$ cat config.mk
export PLATFORM = ihp-sg13g2
export DESIGN_NAME = uart_tx_arbiter
export DESIGN_NICKNAME = d
export VERILOG_FILES = /design/src/rtl/uart_tx_arbiter.sv
export SDC_FILE = /design/constraint.sdc
export NUM_CORES = 1
export LEC_CHECK = 0
export ABC_CLOCK_PERIOD_IN_PS = 1400
export BUFFER_PORTS_ARGS = -buffer_cell sg13g2_buf_2
export CAP_MARGIN = 20
export CELL_PAD_IN_SITES_DETAIL_PLACEMENT = 0
export CELL_PAD_IN_SITES_GLOBAL_PLACEMENT = 2
export CORE_AREA = 20 20 136 139
export DETAILED_ROUTE_END_ITERATION = 10
export DIE_AREA = 0 0 156 159
export PLACE_DENSITY = 0.75
export SYNTH_ARGS = -nofsm -noshare
export SYNTH_HDL_FRONTEND = slang
export SYNTH_SLANG_ARGS = --single-unit
$ cat constraint.sdc
create_clock -name clk -period 1.4 [get_ports clk]
set_input_delay 0.42 -clock clk [delete_from_list [all_inputs] [get_ports clk]]
set_output_delay 0.42 -clock clk [all_outputs]
set_load 0.01 [all_outputs]
$ cat src/rtl/uart_tx_arbiter.sv
// Round-robin packet scheduler sharing one UART TX FIFO between NREQ byte-stream requesters.
// Each granted packet is a header byte {id, len} followed by exactly len payload bytes.
module uart_tx_arbiter #(
  parameter int unsigned NREQ = 4,
  parameter int unsigned DBIT = 8,
  parameter int unsigned LBIT = 6
) (
  input  logic                   clk,
  input  logic                   reset,
  input  logic [NREQ-1:0]        req,
  input  logic [NREQ*LBIT-1:0]   req_len,
  input  logic [NREQ*DBIT-1:0]   req_data,
  input  logic [NREQ-1:0]        req_valid,
  output logic [NREQ-1:0]        req_ready,
  output logic [NREQ-1:0]        gnt,
  output logic                   twr_en,
  output logic [DBIT-1:0]        twr_data,
  input  logic                   tx_full,
  output logic                   busy,
  output logic                   pkt_done
);

  typedef enum logic [1:0] {
    IDLE,
    HEADER,
    PAYLOAD,
    DONE
  } state_t;

  state_t          state, state_nxt;
  logic [NREQ-1:0] gnt_nxt;
  logic [1:0]      id, id_nxt;
  logic [1:0]      last, last_nxt;
  logic [LBIT-1:0] len, len_nxt;
  logic [LBIT-1:0] cnt, cnt_nxt;

  logic [2*NREQ-1:0] req_rot;
  logic              found;
  int unsigned       pos;
  logic [1:0]        sel_id;
  logic [NREQ-1:0]   sel_gnt;
  logic [LBIT-1:0]   sel_len;

  logic              pay_valid;
  logic [DBIT-1:0]   pay_data;

  // Rotate the request vector so bit 0 is the requester just after `last`;
  // the first set bit of the rotated vector is the round-robin winner.
  always_comb begin
    found   = 1'b0;
    pos     = '0;
    req_rot = {req, req} >> (32'(last) + 32'd1);
    for (int unsigned k = 0; k < NREQ; k++) begin
      if (!found && req_rot[k]) begin
        found = 1'b1;
        pos   = (32'(last) + 32'd1 + k) % NREQ;
      end
    end
    sel_id  = 2'(pos);
    sel_gnt = {{(NREQ-1){1'b0}}, 1'b1} << pos;
    sel_len = '0;
    for (int unsigned i = 0; i < NREQ; i++) begin
      if (sel_gnt[i]) sel_len = req_len[i*LBIT +: LBIT];
    end
  end

  always_comb begin
    pay_valid = 1'b0;
    pay_data  = '0;
    for (int unsigned i = 0; i < NREQ; i++) begin
      if (gnt[i]) begin
        pay_valid = req_valid[i];
        pay_data  = req_data[i*DBIT +: DBIT];
      end
    end
  end

  always_ff @(posedge clk) begin
    if (reset) begin
      state <= IDLE;
      gnt   <= '0;
      id    <= '0;
      len   <= '0;
      cnt   <= '0;
      last  <= 2'(NREQ - 1);
    end else begin
      state <= state_nxt;
      gnt   <= gnt_nxt;
      id    <= id_nxt;
      len   <= len_nxt;
      cnt   <= cnt_nxt;
      last  <= last_nxt;
    end
  end

  always_comb begin
    state_nxt = state;
    gnt_nxt   = gnt;
    id_nxt    = id;
    len_nxt   = len;
    cnt_nxt   = cnt;
    last_nxt  = last;
    twr_en    = 1'b0;
    twr_data  = '0;
    req_ready = '0;
    case (state)
      IDLE: begin
        if (found) begin
          gnt_nxt   = sel_gnt;
          id_nxt    = sel_id;
          len_nxt   = sel_len;
          last_nxt  = sel_id;
          state_nxt = HEADER;
        end
      end
      HEADER: begin
        twr_data = DBIT'({id, len});
        if (!tx_full) begin
          twr_en = 1'b1;
          if (len == '0) begin
            state_nxt = DONE;
          end else begin
            cnt_nxt   = '0;
            state_nxt = PAYLOAD;
          end
        end
      end
      PAYLOAD: begin
        for (int unsigned i = 0; i < NREQ; i++) begin
          req_ready[i] = gnt[i] & ~tx_full;
        end
        if (pay_valid && !tx_full) begin
          twr_en   = 1'b1;
          twr_data = pay_data;
          cnt_nxt  = cnt + LBIT'(1);
          if (cnt_nxt == len) state_nxt = DONE;
        end
      end
      DONE: begin
        gnt_nxt   = '0;
        state_nxt = IDLE;
      end
      default: state_nxt = IDLE;
    endcase
  end

  assign busy     = (state != IDLE);
  assign pkt_done = (state == DONE);

endmodule
==> results of run 1 <==
-- worst paths after layout --
path                          to  slack [ns]  cells after the start
min reg2reg   id[1]$_SDFFE_PP0P_        0.32                      2
max reg2reg  len[1]$_SDFFE_PP0P_        0.14                      7
max                  twr_data[4]       -0.19                      7
min           id[1]$_SDFFE_PP0P_        0.32                      2
-- sequential cells by signal, summed over array words and instances, names as in the netlist --
name   count
gnt        4
len        6
last       2
state      2
id         2
cnt        6
-- layout by cell type, fill, tap and decap left out, types with 3 or more instances in the layout --
cell and instances:
buf_2 91, nand3_1 7, a22oi_1 3, o21ai_1 26, nor3_1 10, nand2_1 18
tiehi 22, buf_4 8, inv_1 39, xnor2_1 3, buf_1 38, or2_1 5
nor2b_1 16, nand2b_1 9, a221oi_1 19, mux2_1 13, nand3b_1 3, dfrbpq_1 21
nor2_1 13, and2_1 8, a21oi_1 24
-- timing repair --
item,CTS,global route
setup buffers,3,4
pin swaps,7,5
gates resized for setup,3,4
endpoints found under the setup margin,13,18
-- power by group through the flow --
stage / Clock [mW] / Sequential, mW / Combinational (mW)
after detailed placement: 0 / 0.979 / 0.515
final: 0.286 / 0.968 / 0.528
after CTS: 0.297 / 0.968 / 0.525
after global placement: 0 / 0.979 / 0.512
after floorplan: 0 / 0.964 / 0.314
after global routing: 0.318 / 0.976 / 0.586
-- cell type report --
class / count / share of cell area, %
clock buffers: 5 / 1.534
clock inverters: 2 / 0.2301
inverters: 37 / 4.258
multi-input cells: 190 / 41.62
flip-flops and latches: 22 / 22.82
tie cells: 22 / 3.376
repair buffers: 135 / 26.16
-- kinds of logic after synthesis --
group	after synthesis
muxes	13
AOI/OAI and AO/OA	74
buffers and inverters	50
xor gates and xnor gates	5
and+or+nand+nor	98
DFF	22
other	1
-- per-layer routing --
layer   share of wire, %  wire (um)  vias to the layer above
Metal1                 -          -                     1200
Metal3                51       4905                       10
Metal4              0.25         24                        0
Metal2                49       4651                      946
Metal5                 0          0                        -
-- worst max-delay path: stages --
cell      delay [ns]
buf_16          0.05
nand3b_1        0.08
a221oi_1        0.19
o21ai_1         0.11
buf_4           0.11
o21ai_1         0.10
buf_2           0.11
==> impl_metrics.csv, run 1 <==
group,metric,value,unit
grt,grt_pass1_vias,2271,
critical_path,reg2reg_from,"last[1]$_SDFFE_PP1P_",
floorplan,dieArea,0.02480,mm^2
timing,slew_violations,0,
floorplan,io_pins,86,
critical_path,start_kind,"input pin",
grt,grtUsageTotal,5.100,%
yosys,synth_cell_types,30,
drt,route.detailed.drc,0,
layout,syn2layout_area_growth,39.79,%
power_and_ir_drop,share_seq_of_total_power,54.3,%
timing,worst_slack,-0.1869,ns
floorplan,taps,0,
floorplan,die_h,159,um
yosys,synth_flop_cell,"dfrbpq_1",
grt,busiest_layer,"Metal2",
timing,fmax,630.2,MHz
critical_path,endpoint_kind,"output port",
timing,setup_tns,-1.494,ns
min_path,hp-start,"id[1]$_SDFFE_PP0P_",
grt,grt_max_degree,9,
layout,seqCellArea,0.001080,mm^2
floorplan,rows,30,
timing,relSlewSlack,85.01,%
yosys,avgSynthCellArea,12.87,um^2
grt,overflow,0,
power_and_ir_drop,power.total,1.782,mW
power_and_ir_drop,leakagePower,540.7,nW
layout,design_area,0.004730,mm^2
floorplan,core_area,0.01312,mm^2
clock_network,clk_path_buf_depth,2,
yosys,synth-seq-cells,22,
yosys,synth_top_area_cell,"dfrbpq_1",
critical_path,critPathMaxFanout,7,
clock_network,htree_levels,2,
drt,first_pass_iters,4,
clock_network,numCtsBuffers,5,
drt,wl_per_cell,23.20,um
layout,drive_gt1_share,25.67,%
yosys,synth_xor_area_share,2.145,%
timing,hold_viol_final,0,
power_and_ir_drop,p_per_area,376.6,mW/mm^2
yosys,synth.most_common_cell,"inv_1",
power_and_ir_drop,peakVddDrop,4.196,mV
min_path,hold_class,"flop to flop",
power_and_ir_drop,p_sw_share,25.14,%
place,dp_cells,401,
place,post-place-ws,-0.2067,ns
power_and_ir_drop,power.switching,0.4479,mW
yosys,synth_compound_gate_area_share,23.27,%
layout,layoutNonFillerInstCount,413,
drt,drtIter0Drc,63,
drt,viasPerCell,5.220,
timing,hold_slack,0.3247,ns
yosys,yosysWarnings,1,
yosys,synthMuxAreaShare,6.971,%
place,dpl_cell_area,0.004556,mm^2
clock_network,clock-sinks,22,
yosys,syn_area,0.003384,mm^2
power_and_ir_drop,p_int,1.333,mW
clock_network,cts_tree,"done",
clock_network,path_clk_slew,0.04,ns
timing,finClkSkew,0.004582,ns
yosys,synthCells,263,
timing,period_share,113.4,%
timing,rsz0062_at_grt,"true",
clock_network,cts_hold_buffers,0,
yosys,synth_comb_area_leader,"simple AND/OR/NAND/NOR gates",
yosys,synth_simple_gate_area_share,25.52,%
layout,postLayoutCoreUtil,36.06,%
timing,setup_viol,9,
critical_path,required,0.98,ns
run_status,status,"complete, but fails checks",
yosys,synthTopCellsByCount,"inv_1 (37), o21ai_1 (26), a21oi_1 (24)",
timing,finalCriticalPeriod,1.587,ns
run_status,violations,"negative setup slack",
drt,drt-total-wl,9.581,mm
timing,worst_slew_pin_slew,0.3758,ns
place,gp_congestion,0.5372,
timing,fanout_violations,0,
place,dp_hpwl,8.191,mm
power_and_ir_drop,pwr-share-clk,16.0,%
grt,grtUsagemetal2,11.33,%
floorplan,die_x,156,um
drt,ant_nets,0,
grt,grt_first_pass_wirelength,14.43,mm
layout,fillers,901,
layout,diodes,0,
layout,finalNetCount,480,
grt,grt_antenna_before_repair,0,
layout,multi_input_area,0.001969,mm^2
clock_network,root_buffer,"buf_4",
yosys,netlist.area_leader.share,31.85,%
power_and_ir_drop,p_comb_share,29.7,%
critical_path,path_class,"input pin to output port",
grt,grt_use_metal4,0,%
critical_path,critPathArrivalTime,1.17,ns
critical_path,startpoint,"req_valid[0]",
run,cap_violations,0,
floorplan,start_util,25.80,%
yosys,seq_area_frac_synth,31.85,%
clock_network,clkLatencyLatePin,0.19,ns
yosys,synthTopCellsByArea,"dfrbpq_1 (32%), a221oi_1 (8.2%), mux2_1 (7.0%), o21ai_1 (7.0%), a21oi_1 (6.4%)",
place,port_buffers,85,
grt,use_metal3,9.237,%
drt,dr_total_vias,2156,
No activity file was read; power rests on OpenSTA's default activity.
==> run 2: changes to the inputs <==
--- a/config.mk
+++ b/config.mk
@@ -13,7 +13,9 @@
 export CORE_AREA = 20 20 136 139
 export DETAILED_ROUTE_END_ITERATION = 10
 export DIE_AREA = 0 0 156 159
+export GPL_ROUTABILITY_DRIVEN = 1
 export PLACE_DENSITY = 0.75
+export REMOVE_ABC_BUFFERS = 1
 export SYNTH_ARGS = -nofsm -noshare
 export SYNTH_HDL_FRONTEND = slang
 export SYNTH_SLANG_ARGS = --single-unit
==> impl_metrics.csv, run 2 (synthesis results as in run 1) <==
group,metric,value,unit
grt,grt_antenna_before_repair,0,
run,cap_violations,0,
clock_network,cts_tree,"done",
timing,slew_violations,0,
critical_path,cp_slowest_cell,"a221oi_1",
layout,drive_gt1_share,26.63,%
power_and_ir_drop,p_int,1.358,mW
grt,grt_use_metal4,0,%
power_and_ir_drop,p_comb_share,31.0,%
critical_path,critPathArrivalTime,1.17,ns
timing,rsz0062_at_grt,"true",
floorplan,die_h,159,um
timing,setup_viol,9,
timing,period_share,113.6,%
floorplan,core_area,0.01312,mm^2
grt,busiest_layer,"Metal2",
grt,grtUsagemetal2,10.95,%
timing,relSlewSlack,84.45,%
drt,first_pass_iters,4,
critical_path,path_cells,"buf_16, nand3b_1, a221oi_1, o21ai_1, buf_4, o21ai_1, buf_2",
run_status,violations,"negative setup slack",
critical_path,reg2reg_slack,0.15,ns
power_and_ir_drop,peakVddDrop,4.563,mV
min_path,hold_class,"flop to flop",
critical_path,start_kind,"input pin",
layout,layoutNonFillerInstCount,413,
place,port_buffers,85,
critical_path,crit_path_frequent_cell,"o21ai_1",
grt,grt_pass1_vias,2326,
critical_path,worstReg2RegEnd,"len[3]$_SDFFE_PP0P_",
floorplan,taps,0,
power_and_ir_drop,leakagePower,533.5,nW
drt,drt-total-wl,9.576,mm
critical_path,endpoint_kind,"output port",
timing,finalCriticalPeriod,1.591,ns
place,gp_congestion,0.5367,
floorplan,dieArea,0.02480,mm^2
grt,grt_max_degree,9,
clock_network,numCtsBuffers,5,
timing,worst_slack,-0.1906,ns
clock_network,htree_levels,2,
critical_path,slowest_delay,0.18,ns
drt,drtIter0Drc,102,
layout,layout_commonest_cell,"buf_2",
clock_network,path_clk_slew,0.04,ns
drt,dr_total_vias,2154,
floorplan,die_x,156,um
power_and_ir_drop,share_seq_of_total_power,53.8,%
critical_path,path_class,"input pin to output port",
timing,fanout_violations,0,
grt,use_metal3,9.508,%
critical_path,reg2reg_from,"last[1]$_SDFFE_PP1P_",
clock_network,cts_hold_buffers,0,
place,dp_hpwl,8.237,mm
min_path,hp-start,"id[1]$_SDFFE_PP0P_",
grt,grt_first_pass_wirelength,14.43,mm
layout,diodes,0,
timing,hold_viol_final,0,
timing,finClkSkew,0.001997,ns
critical_path,r2r_cells,7,
critical_path,critPathMaxFanout,8,
layout,postLayoutCoreUtil,36.67,%
drt,ant_nets,0,
timing,worst_slew_pin_slew,0.3900,ns
power_and_ir_drop,power.switching,0.4378,mW
layout,final_cell_mix,"buf_2 (89), inv_1 (39), buf_1 (35)",
min_path,min_path_cells,2,
run_status,status,"complete, but fails checks",
clock_network,clk_path_buf_depth,2,
layout,finalNetCount,480,
place,post-place-ws,-0.2119,ns
power_and_ir_drop,pwr-share-clk,15.1,%
drt,wl_per_cell,23.19,um
layout,reg.largest.list,"cnt x6, len x6, gnt x4",
power_and_ir_drop,p_per_area,373.5,mW/mm^2
floorplan,rows,30,
power_and_ir_drop,p_sw_share,24.37,%
clock_network,clkLatencyLatePin,0.19,ns
timing,setup_tns,-1.480,ns
drt,viasPerCell,5.215,
layout,syn2layout_area_growth,42.14,%
clock_network,clock-sinks,22,
grt,overflow,0,
timing,fmax,628.7,MHz
floorplan,io_pins,86,
floorplan,start_util,25.80,%
clock_network,root_buffer,"buf_4",
grt,grtUsageTotal,5.092,%
min_path,whs_endpoint,"id[1]$_SDFFE_PP0P_",
drt,route.detailed.drc,0,
place,dp_cells,402,
critical_path,startpoint,"req_valid[0]",
critical_path,required,0.98,ns
==> run 2: changes by cell type in the layout (fill, tap and decap cells not counted) <==
cell / before / now
dfrbpq_1: 21 / 20
buf_1: 38 / 35
buf_2: 91 / 89
buf_8: 2 / 7
dfrbpq_2: 1 / 2
==> run 2: worst max path at each step <==
stage / cells after the start / endpoint / slack (ns)
2_1_floorplan: 5 / len[0]$_SDFFE_PP0P_ / -0.55
3_3_place_gp: 7 / twr_data[6] / -0.19
3_5_place_dp: 7 / twr_data[6] / -0.21
4_1_cts: 7 / twr_data[6] / -0.19
5_1_grt: 7 / twr_data[7] / -0.27
6_report: 7 / twr_data[0] / -0.19
==> run 2: what timing repair did <==
item | 4_1_cts | 5_1_grt
endpoints found under the setup margin | 13 | 14
endpoints found under the hold margin | 0 | 0
resized for setup | 4 | 3
pin swaps | 10 | 6
setup buffers | 2 | 4
==> run 2: final cells by class <==
type	count	area (um^2)
timing repair buffer	135	1315
multi-input combinational	190	1969
fill	917	8308
clock inverter	2	10.89
tie	22	159.7
inverter	37	201.4
clock buffer	5	72.58
sequential	22	1081
==> run 2: per-layer routing <==
| metal | vias to the layer above | routed length [um] |
|---|---|---|
| Metal3 | 18 | 5078 |
| Metal5 | - | 0 |
| Metal1 | 1200 | - |
| Metal2 | 936 | 4384 |
| Metal4 | 0 | 112 |
==> run 2: metrics by stage <==
step,total power [mW],cell area (um^2),hold WS (ns)
4_1_cts,1.805,4766,0.3149
6_report,1.796,4810,0.3081
3_3_place_gp,1.519,4634,0.2945
2_1_floorplan,1.255,3398,0.2856
3_5_place_dp,1.521,4634,0.3024
5_1_grt,1.898,4810,0.3315
==> run 2: power by group through the flow <==
stage          clock (mW)  combinational, mW  sequential (mW)
2_1_floorplan           0              0.280            0.975
3_3_place_gp            0              0.542            0.978
3_5_place_dp            0              0.543            0.978
4_1_cts             0.286              0.551            0.968
5_1_grt             0.309              0.616            0.974
6_report            0.272              0.557            0.967
==> run 2: critical path, delay by kind of cell <==
family	cells	cell delay (ns)
simple gates	1	0.08
buf+inv	3	0.28
compound gates	3	0.39
==> run 3: changes to the inputs <==
--- a/config.mk
+++ b/config.mk
@@ -9,10 +9,10 @@
 export BUFFER_PORTS_ARGS = -buffer_cell sg13g2_buf_2
 export CAP_MARGIN = 20
 export CELL_PAD_IN_SITES_DETAIL_PLACEMENT = 0
-export CELL_PAD_IN_SITES_GLOBAL_PLACEMENT = 2
-export CORE_AREA = 20 20 136 139
+export CELL_PAD_IN_SITES_GLOBAL_PLACEMENT = 1
+export CORE_AREA = 20 20 123 126
 export DETAILED_ROUTE_END_ITERATION = 10
-export DIE_AREA = 0 0 156 159
+export DIE_AREA = 0 0 143 146
 export GPL_ROUTABILITY_DRIVEN = 1
 export PLACE_DENSITY = 0.75
 export REMOVE_ABC_BUFFERS = 1
==> constraint.sdc (replaced) <==
create_clock -name clk -period 1.4 [get_ports clk]
set_input_delay 0.14 -clock clk [delete_from_list [all_inputs] [get_ports clk]]
set_output_delay 0.14 -clock clk [all_outputs]
set_load 0.01 [all_outputs]
==> impl_metrics.csv, run 3 (synthesis results as in run 1) <==
group,metric,value,unit
run_status,status,"finished clean",
power_and_ir_drop,power.total,1.746,mW
drt,drtIter0Drc,84,
clock_network,clock-sinks,22,
timing,finClkSkew,0.004911,ns
place,post-place-ws,0.04116,ns
layout,syn2layout_area_growth,33.57,%
drt,dr_total_vias,2134,
timing,setup_viol,0,
critical_path,r2r_cells,7,
clock_network,root_buffer,"buf_4",
timing,relSlewSlack,87.89,%
layout,finalNetCount,462,
drt,drt-total-wl,8.975,mm
floorplan,rows,27,
floorplan,die_h,146,um
critical_path,required,1.45,ns
clock_network,clk_path_buf_depth,2,
critical_path,reg2reg_slack,0.11,ns
place,dpl_cell_area,0.004345,mm^2
timing,worst_slew_pin_slew,0.3036,ns
drt,first_pass_iters,4,
clock_network,cts_tree,"done",
layout,reg.largest.list,"cnt x6, len x6, gnt x4",
layout,final_cell_mix,"buf_2 (91), inv_1 (39), o21ai_1 (26)",
grt,overflow,0,
place,dp_cells,379,
place,dp_hpwl,7.522,mm
timing,finalCriticalPeriod,1.291,ns
layout,drive_gt1_share,26.08,%
layout,diodes,0,
timing,fanout_violations,0,
min_path,hold_class,"input pin to flop",
floorplan,core_area,0.01048,mm^2
critical_path,path_class,"flop to flop",
critical_path,critPathArrivalTime,1.34,ns
clock_network,path_clk_slew,0.04,ns
critical_path,worstReg2RegEnd,"len[4]$_SDFFE_PP0P_",
timing,period_share,92.21,%
layout,design_area,0.004520,mm^2
timing,worst_slack,0.1090,ns
power_and_ir_drop,leakagePower,386.4,nW
min_path,hp-start,"reset",
timing,fmax,774.6,MHz
run,cap_violations,0,
drt,ant_nets,0,
grt,grt_antenna_before_repair,0,
drt,viasPerCell,5.403,
grt,grt_first_pass_wirelength,13.41,mm
power_and_ir_drop,p_per_area,386.2,mW/mm^2
floorplan,die_x,143,um
clock_network,htree_levels,2,
critical_path,start_kind,"flop",
critical_path,reg2reg_from,"last[1]$_SDFFE_PP1P_",
layout,fillers,700,
drt,route.detailed.drc,0,
timing,slew_violations,0,
grt,grtUsageTotal,5.670,%
clock_network,numCtsBuffers,5,
timing,rsz0062_at_grt,"false",
drt,wl_per_cell,22.72,um
critical_path,critPathMaxFanout,8,
power_and_ir_drop,peakVddDrop,3.805,mV
layout,layout_commonest_cell,"buf_2",
clock_network,clkLatencyLatePin,0.19,ns
floorplan,io_pins,86,
layout,layoutNonFillerInstCount,395,
place,port_buffers,85,
min_path,whs_endpoint,"cnt[1]$_SDFFE_PP0P_",
timing,hold_viol_final,0,
critical_path,endpoint_kind,"flop",
floorplan,taps,0,
floorplan,start_util,32.28,%
min_path,min_path_cells,2,
grt,grt_pass1_vias,2139,
place,gp_congestion,0.5303,
floorplan,dieArea,0.02088,mm^2
grt,grt_max_degree,9,
run 3: changes by cell type in the layout (fill, tap and decap cells not counted), sizes merged:
cell / previous run / this run
buf: 140 / 122
run 3: power by group:
part | total [mW] | switching [mW] | internal (mW)
combinational | 0.487 | 0.239 | 0.248
sequential | 0.975 | 0.0526 | 0.923
clock | 0.283 | 0.147 | 0.136
run 3: cell type report:
| class | instances | area [um^2] | share of cell area (%) |
|---|---|---|---|
| inverter | 37 | 201.4 | 4.456 |
| sequential | 22 | 1083 | 23.97 |
| multi-input combinational | 190 | 1963 | 43.44 |
| tie | 22 | 159.7 | 3.533 |
| clock buffer | 5 | 72.58 | 1.606 |
| clock inverter | 2 | 10.89 | 0.2409 |
| timing repair buffer | 117 | 1029 | 22.76 |
run 3: how the worst max path moves through the flow:
| stage | startpoint | endpoint | slack (ns) | depth (start not counted) |
|---|---|---|---|---|
| 5_1_grt | gnt[0]$_SDFFE_PP0P_ | twr_data[6] | 0.0006 | 6 |
| 3_5_place_dp | last[1]$_SDFFE_PP1P_ | len[4]$_SDFFE_PP0P_ | 0.04 | 7 |
| 3_3_place_gp | last[1]$_SDFFE_PP1P_ | len[1]$_SDFFE_PP0P_ | 0.1 | 7 |
| 6_report | last[1]$_SDFFE_PP1P_ | len[4]$_SDFFE_PP0P_ | 0.11 | 7 |
| 2_1_floorplan | last[1]$_SDFFE_PP1P_ | len[0]$_SDFFE_PP0P_ | -0.36 | 5 |
| 4_1_cts | gnt[1]$_SDFFE_PP0P_ | twr_data[2] | 0.02 | 6 |
run 3: repair_timing:
| action | in CTS | in global routing |
|---|---|---|
| hold buffers | 0 | 0 |
| setup endpoints to repair | 9 | 13 |
| pin swaps | 1 | 2 |
| endpoints found under the hold margin | 0 | 0 |
| setup buffers | 3 | 6 |
| resized for setup | 4 | 5 |
run 3: stage by stage:
stage	TNS, ns	util, %	hold WS [ns]
finish	0	43.11	0.1204
global route	0	43.11	0.1154
CTS	0	42.54	0.1129
detailed placement	0	41.45	0.2979
global placement	0	41.45	0.3002
floorplan	-3.217	-	0.1927
run 3: worst max-delay path, cell delays in order, from the launching register on:
cell and delay, ns:
dfrbpq_1 0.23, nand2b_1 0.10, a21o_1 0.12, a221oi_1 0.13, buf_2 0.12, buf_4 0.12, mux2_1 0.17, a221oi_1 0.15
run 3: per-layer routing:
metal	GRT usage (%)	vias to the layer above	wire length, um
Metal1	-	1161	-
Metal4	0	0	126
Metal5	0	-	0
Metal3	10.27	24	4656
Metal2	12.59	949	4193
